[config.mk]
export PLATFORM = ihp-sg13g2
export DESIGN_NAME = pattern_pwm_capture
export DESIGN_NICKNAME = d
export VERILOG_FILES = /design/src/rtl/pattern_pwm_capture.sv
export SDC_FILE = /design/constraint.sdc
export NUM_CORES = 1
export LEC_CHECK = 0
export ABC_CLOCK_PERIOD_IN_PS = 1450
export BUFFER_PORTS_ARGS = -buffer_cell sg13g2_buf_4
export CORE_ASPECT_RATIO = 0.9
export CORE_MARGIN = 20
export CORE_UTILIZATION = 35
export CTS_CLUSTER_DIAMETER = 150
export DETAILED_ROUTE_END_ITERATION = 6
export SLEW_MARGIN = 25
export SYNTH_ARGS = -nofsm -noshare
export SYNTH_HDL_FRONTEND = slang
export SYNTH_SLANG_ARGS = --single-unit
[constraint.sdc]
create_clock -name clk -period 1.45 [get_ports clk]
set_clock_uncertainty 0.1 [all_clocks]
set_input_delay 0.2175 -clock clk [delete_from_list [all_inputs] [get_ports clk]]
set_output_delay 0.2175 -clock clk [all_outputs]
set_load 0.01 [all_outputs]
[src/rtl/pattern_pwm_capture.sv]
// pattern_pwm_capture
//   Measures a burst of pulses produced by the pattern PWM generator: the
//   high time of the first pulse, the period between the first two rising
//   edges, the number of rising edges, and the slot pattern (one bit per
//   period-long slot, set when a rising edge fell inside that slot).
//   A burst ends after _IDLE_TIMEOUT clocks without a rising edge; valid
//   then pulses for one clock and all results hold until the next burst.
//
//   Optional build macro: PWM_CAP_GLITCH_FILTER_EN inserts a 3-sample
//   majority filter after the synchronizer (2 extra clocks of latency,
//   pulses of one clock or shorter are rejected).
//
// Ports
//   clk          system clock, rising edge
//   rst_n        asynchronous active-low reset
//   cap_en       high arms the block, low aborts a capture in progress
//   pwm_in       asynchronous pulse train
//   meas_high    clocks the input was high during the first pulse
//   meas_period  clocks between the first and second rising edge (0 if none)
//   pulse_cnt    rising edges seen in the burst, saturating at 255
//   pat_out      recovered slot pattern, first slot in the LSB
//   busy         high from the first rising edge until the result is valid
//   valid        one-clock pulse when the results are final
//   overflow     sticky: some counter saturated during this burst
module pattern_pwm_capture #(
  parameter int _PAT_WIDTH    = 16,
  parameter int _CNT_WIDTH    = 16,
  parameter int _IDLE_TIMEOUT = 1024
) (
  input  logic                  clk,
  input  logic                  rst_n,
  input  logic                  cap_en,
  input  logic                  pwm_in,
  output logic [_CNT_WIDTH-1:0] meas_high,
  output logic [_CNT_WIDTH-1:0] meas_period,
  output logic [7:0]            pulse_cnt,
  output logic [_PAT_WIDTH-1:0] pat_out,
  output logic                  busy,
  output logic                  valid,
  output logic                  overflow
);

  typedef logic [_CNT_WIDTH-1:0] cnt_t;
  typedef logic [_PAT_WIDTH-1:0] pat_t;

  localparam cnt_t CNT_MAX      = '1;
  localparam cnt_t TIMEOUT_LAST = cnt_t'(_IDLE_TIMEOUT - 1);

  localparam logic [2:0] ST_IDLE  = 3'd0;
  localparam logic [2:0] ST_ARMED = 3'd1;
  localparam logic [2:0] ST_FIRST = 3'd2;
  localparam logic [2:0] ST_TRACK = 3'd3;
  localparam logic [2:0] ST_DONE  = 3'd4;

  function automatic cnt_t sat_inc(input cnt_t v);
    return (v == CNT_MAX) ? v : v + cnt_t'(1);
  endfunction

  // True when incrementing v lands on (or stays at) all-ones.
  function automatic logic hits_max(input cnt_t v);
    return v >= (CNT_MAX - cnt_t'(1));
  endfunction

  logic       pwm_p0, pwm_p1;
  logic       sig, sig_d, rise;
  logic [2:0] state;
  logic       high_frozen;
  cnt_t       per_cnt, idle_cnt, slot_tmr, slot_idx;
  logic       slot_seen;

  // ---- stage p0/p1: two-flop synchronizer ----
  always_ff @(posedge clk or negedge rst_n) begin
    if (!rst_n) begin
      pwm_p0 <= 1'b0;
      pwm_p1 <= 1'b0;
    end else begin
      pwm_p0 <= pwm_in;
      pwm_p1 <= pwm_p0;
    end
  end

`ifdef PWM_CAP_GLITCH_FILTER_EN
  logic pwm_p2, pwm_p3, filt_p4;

  // ---- stage p2..p4: registered majority of three consecutive samples ----
  always_ff @(posedge clk or negedge rst_n) begin
    if (!rst_n) begin
      pwm_p2  <= 1'b0;
      pwm_p3  <= 1'b0;
      filt_p4 <= 1'b0;
    end else begin
      pwm_p2  <= pwm_p1;
      pwm_p3  <= pwm_p2;
      filt_p4 <= (pwm_p1 & pwm_p2) | (pwm_p1 & pwm_p3) | (pwm_p2 & pwm_p3);
    end
  end

  assign sig = filt_p4;
`else
  assign sig = pwm_p1;
`endif

  // ---- edge detection on the conditioned signal ----
  always_ff @(posedge clk or negedge rst_n) begin
    if (!rst_n) sig_d <= 1'b0;
    else        sig_d <= sig;
  end

  assign rise  = sig & ~sig_d;
  assign busy  = (state == ST_FIRST) || (state == ST_TRACK);
  assign valid = (state == ST_DONE);

  // ---- capture FSM and measurement registers ----
  always_ff @(posedge clk or negedge rst_n) begin
    if (!rst_n) begin
      state       <= ST_IDLE;
      meas_high   <= '0;
      meas_period <= '0;
      pulse_cnt   <= '0;
      pat_out     <= '0;
      overflow    <= 1'b0;
      high_frozen <= 1'b0;
      per_cnt     <= '0;
      idle_cnt    <= '0;
      slot_tmr    <= '0;
      slot_idx    <= '0;
      slot_seen   <= 1'b0;
    end else begin
      case (state)
        ST_IDLE: if (cap_en) state <= ST_ARMED;

        ST_ARMED: begin
          if (!cap_en) begin
            state <= ST_IDLE;
          end else if (rise) begin
            state       <= ST_FIRST;
            pulse_cnt   <= 8'd1;
            meas_high   <= cnt_t'(1);
            per_cnt     <= cnt_t'(1);
            meas_period <= '0;
            pat_out     <= pat_t'(1'b1);
            overflow    <= 1'b0;
            high_frozen <= 1'b0;
            idle_cnt    <= '0;
          end
        end

        ST_FIRST: begin
          if (!cap_en) begin
            state <= ST_IDLE;
          end else begin
            // High time stops at the first falling edge and never resumes.
            if (!high_frozen) begin
              if (sig) begin
                meas_high <= sat_inc(meas_high);
                if (hits_max(meas_high)) overflow <= 1'b1;
              end else begin
                high_frozen <= 1'b1;
              end
            end
            per_cnt <= sat_inc(per_cnt);
            if (hits_max(per_cnt)) overflow <= 1'b1;

            if (rise) begin
              // Second edge opens slot 1; slot 0 was the first pulse.
              state       <= ST_TRACK;
              meas_period <= per_cnt;
              pat_out     <= pat_t'(2'b11);
              pulse_cnt   <= 8'd2;
              idle_cnt    <= '0;
              slot_tmr    <= cnt_t'(1);
              slot_idx    <= cnt_t'(1);
              slot_seen   <= 1'b1;
            end else if (idle_cnt == TIMEOUT_LAST) begin
              state <= ST_DONE;
            end else begin
              idle_cnt <= sat_inc(idle_cnt);
            end
          end
        end

        ST_TRACK: begin
          if (!cap_en) begin
            state <= ST_IDLE;
          end else begin
            if (rise) begin
              if (pulse_cnt != 8'hFF) pulse_cnt <= pulse_cnt + 8'd1;
              if (pulse_cnt >= 8'hFE) overflow <= 1'b1;
              idle_cnt <= '0;
            end else if (idle_cnt == TIMEOUT_LAST) begin
              state <= ST_DONE;
            end else begin
              idle_cnt <= sat_inc(idle_cnt);
            end

            // slot_idx is the slot currently accumulating; it is written
            // when its period expires. An edge in the boundary clock is
            // credited to the slot that starts there.
            if (slot_tmr == meas_period) begin
              for (int i = 0; i < _PAT_WIDTH; i++) begin
                if (slot_idx == cnt_t'(i)) pat_out[i] <= slot_seen;
              end
              slot_idx <= sat_inc(slot_idx);
              if (hits_max(slot_idx)) overflow <= 1'b1;
              slot_seen <= rise;
              slot_tmr  <= cnt_t'(1);
            end else begin
              slot_tmr  <= slot_tmr + cnt_t'(1);
              slot_seen <= slot_seen | rise;
            end
          end
        end

        ST_DONE: state <= ST_IDLE;

        default: state <= ST_IDLE;
      endcase
    end
  end

endmodule

==> flow_summary.ini, run 1 <==
[worst_setup_path]
path_buf_inv = 3
worstPathArrival_ns = 1.71
crit_fanout = 5
r2r_slack_ns = -0.11
reg2reg_depth = 9
required_ns = 1.60
crit_path_start = slot_tmr[9]
cp_cell_sequence = xnor2_1 -> nand4_1 -> nor4_2 -> buf_4 -> buf_8 -> buf_8 -> nand4_1 -> or3_1 -> nand3_1
r2r-start = slot_tmr[9]
r2r-end = slot_idx[7]
path_depth = 9
critPathCaptureType = flip-flop
critPathSlowestCell = nand4_1
path_class = flip-flop to flip-flop
endpoint = slot_idx[7]
crit_family = simple AND/OR/NAND/NOR gates
slowest_delay_ns = 0.20
start_kind = flip-flop

[layout]
fin_nets = 1084
nFillCells = 2088
fin_cells = 1079
diodes = 0
syn_to_final_growth_pct = 31.9
final_layout_size_suffix_gt1_share_pct = 21.9
post-route-cell-area_um2 = 16900

[global_routing]
grt_pass1_vias = 6706
antenna_found_initial = 0
grt_max_degree = 17
gr-usage-metal3_pct = 11.2
busiest_layer = Metal2
grtUsagemetal2_pct = 16.3
metal4_usage_pct = 0.00826
grt_use_total_pct = 6.74
grt_pass1_wl_um = 42500
grt-ovfl-total = 0

[floorplan]
die_y_um = 221
core.rowCount = 47
initial_utilization_pct = 35.8
die_area_um2 = 53500
core_um2 = 35700
ios = 63
dieWidth_um = 242
taps = 0

[yosys]
ys_types = 35
synthesis.area_um2 = 12800
yosysTopAreaCellShare_pct = 49.4
syn_nets = 815
ys_top_cells_by_area = dfrbpq_1 49%, o21ai_1 7.4%, xnor2_1 4.1%
synth_top_area_cell = dfrbpq_1
post_synth.cell_area_avg_um2 = 15.8
ys_ff_latch = 129
ys_seq_area_share_pct = 49.4
postSynthCellCount = 811
ys.warnings.count = 1

[placed_design]
dp_slack_ns = -0.113
dp_cells = 1007
place.gp.congestion = 0.501
dp_hpwl_um = 20600
dpl-instance-area_um2 = 14800
portBuffers = 62

[detailed_routing]
vias = 6530
routed_wl_um = 27100
vias_per_cell = 6.05
ant_nets = 0
routedWlPerCell_um = 25.1
wl_metal3_um = 12200
wl_metal4_um = 422
drt-pass1-iter-count = 4
drt_drc_violations_left = 0
wl_metal2_um = 14500
drtIter0Drc = 326

[power_and_ir_drop]
power.density_nw_per_um2 = 643
peakVddDrop_mv = 9.08
p_leak_uw = 1.30

[sta]
max_freq_mhz = 641
post-route-min-period_ns = 1.56
relSlewSlack_pct = 88.1
fin_hold_ws_ns = 0.0577
grt_setup_unrepaired = yes
setup_ws_ns = -0.110
period_share_pct = 108
setup_viol = 40
slew_violations = 0
worst_pin_slew_ns = 0.297
final.setup.tns_ns = -2.07
fanout_violations = 1
hold_viol = 0

[run_status]
failed_checks = fanout limit, setup timing
status = finished, violations left

[cts]
cts.sinks = 129
cts_buffer_depth = 3
cts-htree-levels = 5
cts_buffers = 49
insertion_delay_ns = 0.37
root_buffer = buf_8
cts_tree = built
clk_pin_slew_ns = 0.03

[worst_hold_path]
hold_path_class = input pin to flip-flop

[run]
cap_violations = 0
[power breakdown]
part           internal (µW)  switching (µW)
logic                    415             535
registers               5200             130
clock network           3270            1320
total                   8880            1980
[cell usage after synthesis]
cell      count
dfrbpq_1    129
nor3_1       30
nor2b_1       7
nor3_2        1
and2_1       27
buf_4         5
a21o_1       11
nand4_1      24
nand3b_1      6
or4_1         5
mux2_1        5
buf_2        23
and4_1       12
inv_2         1
o21ai_1     104
buf_1        24
nor2_1       67
a21oi_2       2
xnor2_1      36
nand3_1      46
and3_1       14
buf_8         5
nand2b_1     12
a22oi_1      21
nand2_1      49
or3_1         5
nand2_2       1
a221oi_1      2
nor4_1       16
nor2_2        5
or2_1         8
a21oi_1      57
xor2_1        1
nor4_2        1
inv_1        49
[final cells by class]
cell class                 instances  area [µm²]  area share (%)
sequential                       129        6350            37.6
multi-input combinational        575        5850            34.6
timing repair buffer             275        2920            17.3
clock buffer                      49        1500            8.90
inverter                          50         274            1.62
clock inverter                     1        5.44          0.0322
[repair_timing]
action                                 4_1_cts  5_1_grt
resized for setup                           20       55
setup endpoints to repair                   45      106
hold buffers                                 2        0
pin swaps                                   28       37
endpoints found under the hold margin        2        0
setup buffers                                2       20
[how the worst min path moves through the flow]
stage	start	end	slack, ns	depth (start not counted)
2_1_floorplan	pwm_p0	pwm_p1	0.08	0
4_1_cts	cap_en	state[1]	0.006	4
3_3_place_gp	pwm_p0	pwm_p1	0.09	0
5_1_grt	cap_en	state[1]	0.05	4
3_5_place_dp	pwm_p0	pwm_p1	0.09	0
6_report	cap_en	state[1]	0.06	4
[cells by family (layout without fill, tap and decap cells)]
| kind of cell | after synthesis | in the layout | synth area share (%) |
|---|---|---|---|
| AO/OA/AOI/OAI | 197 | 197 | 14.7 |
| AND/OR/NAND/NOR | 336 | 336 | 24.4 |
| multiplexers | 5 | 5 | 0.708 |
| XOR/XNOR | 37 | 37 | 4.19 |
| flip-flops | 129 | 129 | 49.4 |
| buffers and inverters | 107 | 375 | 6.62 |
[routing by layer]
| layer | vias up | part of all wire [%] |
|---|---|---|
| Metal1 | 3484 | - |
| Metal2 | 2954 | 53 |
| Metal3 | 92 | 45 |
| Metal4 | 0 | 1.6 |
| Metal5 | - | 0 |
[worst register-to-register path: cells and delay by family, from the launching register on]
kind | cells | stage delay [ns]
buffers and inverters | 3 | 0.32
xor gates and xnor gates | 1 | 0.09
DFF | 1 | 0.19
and+or+nand+nor | 5 | 0.75
[stage by stage]
step	utilization, %	total power, µW
final	47.3	10900
after global routing	47.3	11200
after CTS	46.0	10900
after detailed placement	41.3	6260
after global placement	41.3	6240
after floorplan	-	5840
[cell usage in the layout (no fill, tap or decap), types with 4 or more instances in the layout]
master	synthesis	layout
a21o_1	11	11
a21oi_1	57	52
a21oi_2	2	7
a22oi_1	21	21
and2_1	27	25
and3_1	14	13
and4_1	12	10
buf_1	24	145
buf_16	0	17
buf_2	23	35
buf_4	5	77
buf_8	5	48
dfrbpq_1	129	114
dfrbpq_2	0	15
inv_1	49	50
mux2_1	5	5
nand2_1	49	46
nand2_2	1	4
nand2b_1	12	11
nand3_1	46	46
nand3b_1	6	6
nand4_1	24	24
nor2_1	67	63
nor2_2	5	9
nor2b_1	7	7
nor3_1	30	24
nor3_2	1	7
nor4_1	16	7
nor4_2	1	10
o21ai_1	104	104
or2_1	8	8
or3_1	5	5
or4_1	5	5
xnor2_1	36	36
[state kept, by name, summed over array words and instances (netlist names)]
| name | cells |
|---|---|
| slot_seen | 1 |
| sig_d | 1 |
| pulse_cnt | 8 |
| pwm_p1 | 1 |
| per_cnt | 16 |
| idle_cnt | 16 |
| slot_idx | 16 |
| slot_tmr | 16 |
| pwm_p0 | 1 |
| state | 3 |
| overflow | 1 |
| pat_out | 16 |
| high_frozen | 1 |
| meas_period | 16 |
| meas_high | 16 |
Note: power is estimated with default switching activity, not from simulation.
==> run 2, diff against run 1 <==
--- a/config.mk
+++ b/config.mk
@@ -5,13 +5,14 @@
 export SDC_FILE = /design/constraint.sdc
 export NUM_CORES = 1
 export LEC_CHECK = 0
-export ABC_CLOCK_PERIOD_IN_PS = 1450
+export ABC_CLOCK_PERIOD_IN_PS = 1430
 export BUFFER_PORTS_ARGS = -buffer_cell sg13g2_buf_4
 export CORE_ASPECT_RATIO = 0.9
 export CORE_MARGIN = 20
 export CORE_UTILIZATION = 35
 export CTS_CLUSTER_DIAMETER = 150
 export DETAILED_ROUTE_END_ITERATION = 6
+export HOLD_SLACK_MARGIN = 0.08
 export SLEW_MARGIN = 25
 export SYNTH_ARGS = -nofsm -noshare
 export SYNTH_HDL_FRONTEND = slang
==> constraint.sdc (replaced) <==
create_clock -name clk -period 1.43 [get_ports clk]
set_clock_uncertainty 0.1 [all_clocks]
set_input_delay 0.2145 -clock clk [delete_from_list [all_inputs] [get_ports clk]]
set_output_delay 0.2145 -clock clk [all_outputs]
set_load 0.01 [all_outputs]
==> flow_summary.ini, run 2 (synthesized netlist as in run 1, its figures left out) <==
[run_status]
status = finished, violations left
failed_checks = fanout limit, setup timing

[worst_setup_path]
r2r-end = pat_out[0]
r2r_slack_ns = -0.11
worstPathArrival_ns = 1.68
critPathCaptureType = flip-flop
start_kind = flip-flop
reg2reg_depth = 9
r2r-start = meas_period[5]
required_ns = 1.58
crit_fanout = 7
path_class = flip-flop to flip-flop

[layout]
diodes = 0
layout_common_cells = 167 x buf_1, 119 x dfrbpq_1, 104 x o21ai_1, 81 x buf_4, 64 x nor2_1
final_layout_size_suffix_gt1_share_pct = 20.7
final_common_cell = buf_1
post-route-util_pct = 47.5
fin_nets = 1106
post-route-cell-area_um2 = 17000
syn_to_final_growth_pct = 32.6

[floorplan]
dieWidth_um = 242
die_y_um = 221
taps = 0
initial_utilization_pct = 35.8
die_area_um2 = 53500
ios = 63
core_um2 = 35700
core.rowCount = 47

[placed_design]
place.gp.congestion = 0.502
dp_hpwl_um = 20800
portBuffers = 62
dpl-instance-area_um2 = 14800

[detailed_routing]
vias = 6609
drt-pass1-iter-count = 4
drtIter0Drc = 298
vias_per_cell = 6.00
drt_drc_violations_left = 0
routedWlPerCell_um = 24.9
routed_wl_um = 27400
ant_nets = 0

[sta]
setup_ws_ns = -0.105
worst_pin_slew_ns = 0.321
period_share_pct = 107
relSlewSlack_pct = 87.2
hold_viol = 0
slew_violations = 0
setup_viol = 44
fanout_violations = 1
max_freq_mhz = 651
post-route-min-period_ns = 1.54
grt_setup_unrepaired = yes

[cts]
cts_buffer_depth = 3
cts-htree-levels = 5
cts_tree = built
clk_pin_slew_ns = 0.02
cts.sinks = 129
cts_buffers = 49
insertion_delay_ns = 0.37
root_buffer = buf_8

[worst_hold_path]
hold_depth = 0
min_to = pwm_p1
min-delay-start = pwm_p0
hold_path_class = flip-flop to flip-flop

[global_routing]
grt_pass1_vias = 6794
grt_max_degree = 17
grt_use_total_pct = 6.71
grt-ovfl-total = 0
antenna_found_initial = 0
grt_pass1_wl_um = 42500

[power_and_ir_drop]
p_leak_uw = 1.29
power.total_uw = 11000
power.density_nw_per_um2 = 650
peakVddDrop_mv = 13.0

[run]
cap_violations = 0
run 2: cell count changes in the layout (fill, tap and decap cells not counted), moves of 2 or more:
cell	change
buf_1	+22
dfrbpq_1	+5
dfrbpq_2	-5
nor3_1	+5
nor3_2	-5
buf_4	+4
and3_1	-3
and3_2	+3
nand2_1	-3
nand2_2	+3
buf_2	-2
buf_8	-2
run 2: area by class of cell:
cell class / instances / area (µm²)
clock buffers: 49 / 1500
clock inverters: 1 / 5.44
fillers: 2114 / 18800
inverters: 50 / 278
multi-input cells: 575 / 5810
flip-flops and latches: 129 / 6340
repair buffers: 297 / 3040
run 2: worst max-delay path, stage by stage (launching register included):
cell	delay, ns
dfrbpq_2	0.19
xnor2_1	0.10
nand4_1	0.20
nor4_2	0.21
buf_8	0.13
buf_8	0.07
a21oi_2	0.11
buf_1	0.11
o21ai_1	0.10
and2_1	0.11
run 2: report_power, final:
| part | switching [µW] | internal, µW |
|---|---|---|
| Clock | 1350 | 3310 |
| Combinational | 548 | 422 |
| Sequential | 124 | 5270 |
run 2: how the worst max path moves through the flow:
stage	start	end	slack (ns)	cells past startpoint
after floorplan	idle_cnt[0]	idle_cnt[9]	0.003	9
after global placement	slot_tmr[10]	pat_out[12]	-0.11	8
after detailed placement	slot_tmr[13]	pat_out[12]	-0.16	8
after CTS	meas_period[9]	pat_out[12]	-0.10	9
after global routing	meas_period[5]	slot_tmr[13]	-0.19	10
final	meas_period[5]	pat_out[0]	-0.11	9
run 2: per-layer routing:
metal	GRT usage (%)	part of all wire, %	wire length, µm
Metal4	0	1.3	365
Metal2	15.2	51	14000
Metal3	11.9	48	13000
Metal5	0	0	0
run 2: through the flow:
| stage | setup TNS [ns] | hold slack (ns) | setup WS [ns] | instances |
|---|---|---|---|---|
| after global placement | -2.76 | 0.0856 | -0.108 | 1017 |
| after CTS | -2.38 | 0.0916 | -0.103 | 1078 |
| after detailed placement | -3.46 | 0.0853 | -0.156 | 1017 |
| after floorplan | 0 | 0.0836 | 0.00343 | 811 |
| after global routing | -7.26 | 0.0957 | -0.191 | 1101 |
| final | -2.70 | 0.0919 | -0.105 | 1101 |
run 2: repair_timing:
action / in CTS / in global routing
endpoints found under the setup margin: 64 / 109
gates resized for setup: 7 / 62
hold buffers: 3 / 0
setup buffers: 8 / 23
endpoints found under the hold margin: 4 / 0
pin swaps: 17 / 43
==> run 3, diff against run 2 <==
--- a/config.mk
+++ b/config.mk
@@ -13,6 +13,7 @@
 export CTS_CLUSTER_DIAMETER = 150
 export DETAILED_ROUTE_END_ITERATION = 6
 export HOLD_SLACK_MARGIN = 0.08
+export PLACE_DENSITY_LB_ADDON = 0.08
 export SLEW_MARGIN = 25
 export SYNTH_ARGS = -nofsm -noshare
 export SYNTH_HDL_FRONTEND = slang
==> flow_summary.ini, run 3 (synthesized netlist as in run 1, its figures left out) <==
[run_status]
status = finished, violations left
failed_checks = fanout limit, setup timing

[cts]
insertion_delay_ns = 0.37
cts_buffer_depth = 3
cts_buffers = 49
clk_pin_slew_ns = 0.03
cts.sinks = 129
cts_tree = built
cts-htree-levels = 5
root_buffer = buf_8

[sta]
fanout_violations = 1
max_freq_mhz = 668
worst_pin_slew_ns = 0.279
final.setup.tns_ns = -0.846
hold_viol = 0
post-route-min-period_ns = 1.50
relSlewSlack_pct = 88.9
setup_viol = 27
setup_ws_ns = -0.0677
grt_setup_unrepaired = yes
slew_violations = 0
period_share_pct = 105

[layout]
regArea_um2 = 6330
final_layout_size_suffix_gt1_share_pct = 21.4
multi_input_area_um2 = 5890
fin_cells = 1088
final_common_cell = buf_1
layout_common_cells = 158 x buf_1, 121 x dfrbpq_1, 104 x o21ai_1, 82 x buf_4, 61 x nor2_1
diodes = 0
nFillCells = 2108
fin_nets = 1093
post-route-cell-area_um2 = 17000
syn_to_final_growth_pct = 32.9

[floorplan]
initial_utilization_pct = 35.8
dieWidth_um = 242
ios = 63
taps = 0
core.rowCount = 47
die_area_um2 = 53500
core_um2 = 35700
die_y_um = 221

[worst_setup_path]
required_ns = 1.57
critPathCaptureType = flip-flop
crit_path_start = slot_tmr[12]
crit_fanout = 6
start_kind = flip-flop
r2r-start = slot_tmr[12]
worstPathArrival_ns = 1.64
path_class = flip-flop to flip-flop

[power_and_ir_drop]
power.density_nw_per_um2 = 649
power.total_uw = 11100
peakVddDrop_mv = 13.8
p_leak_uw = 1.28

[detailed_routing]
ant_nets = 0
drt_drc_violations_left = 0
drt-pass1-iter-count = 4
drtIter0Drc = 252
vias = 6758
routedWlPerCell_um = 27.1
vias_per_cell = 6.21
routed_wl_um = 29500

[placed_design]
place.gp.congestion = 0.487
portBuffers = 62
dp_cells = 1013
dpl-instance-area_um2 = 14900
dp_hpwl_um = 22400
dp_slack_ns = -0.162

[global_routing]
grt_max_degree = 17
grt_use_total_pct = 7.28
antenna_found_initial = 0
grt_pass1_wl_um = 46000
grt_pass1_vias = 6831
grt-ovfl-total = 0

[worst_hold_path]
hold_path_class = flip-flop to flip-flop
min-delay-start = pwm_p0

[run]
cap_violations = 0
==> run 3: changes by cell type in the layout (fill, tap and decap cells not counted), sizes merged <==
cell | previous run | this run
dlygate4sd3 | 3 | 4
buf | 343 | 329
==> run 3: final cells by class <==
| type | count | area share (%) |
|---|---|---|
| Timing Repair Buffer | 284 | 17.7 |
| Clock inverter | 1 | 0.0320 |
| Multi-Input combinational cell | 575 | 34.6 |
| Sequential cell | 129 | 37.2 |
| Inverter | 50 | 1.61 |
| Clock buffer | 49 | 8.84 |
==> run 3: per-layer routing <==
metal | GRT usage [%] | up-vias | routed length (µm)
Metal5 | 0 | - | 41
Metal1 | - | 3497 | -
Metal3 | 11.7 | 109 | 13100
Metal2 | 18.1 | 3146 | 15800
Metal4 | 0 | 6 | 598
==> run 3: critical path, cell delays in order (launching register included) <==
cell and delay, ns:
dfrbpq_1 0.20, xnor2_1 0.11, nand4_1 0.14, nor4_2 0.18
buf_2 0.14, buf_8 0.09, a21oi_2 0.10, buf_4 0.12
o21ai_1 0.13, o21ai_1 0.06
==> run 3: metrics by stage <==
stage                     hold slack, ns  utilization, %
after floorplan                   0.0836               -
after global placement            0.0852            41.7
after detailed placement          0.0884            41.7
after CTS                         0.0950            46.4
after global routing              0.0982            47.6
final                             0.0934            47.6
==> run 3: worst paths after layout <==
kind / endpoint / slack, ns / depth (start not counted)
min reg2reg: pwm_p1 / 0.09 / 0
min in group asynchronous: meas_high[5] / 0.45 / 3
max reg2reg: pat_out[9] / -0.07 / 9
max in group asynchronous: pulse_cnt[3] / 0.41 / 4
max: pat_out[9] / -0.07 / 9
min: pwm_p1 / 0.09 / 0
==> run 3: where the power goes <==
part / internal, µW / total (µW) / switching (µW)
clock: 3310 / 4670 / 1350
sequential: 5270 / 5410 / 141
combinational: 433 / 974 / 541
==> run 3: timing repair <==
action                     in CTS  in global routing
pin swaps                      26                 37
hold endpoints to repair        7                  0
setup buffers                   4                 18
resized for setup              17                 57
gates cloned                    0                  0
hold buffers                    4                  0
setup endpoints to repair      59                107
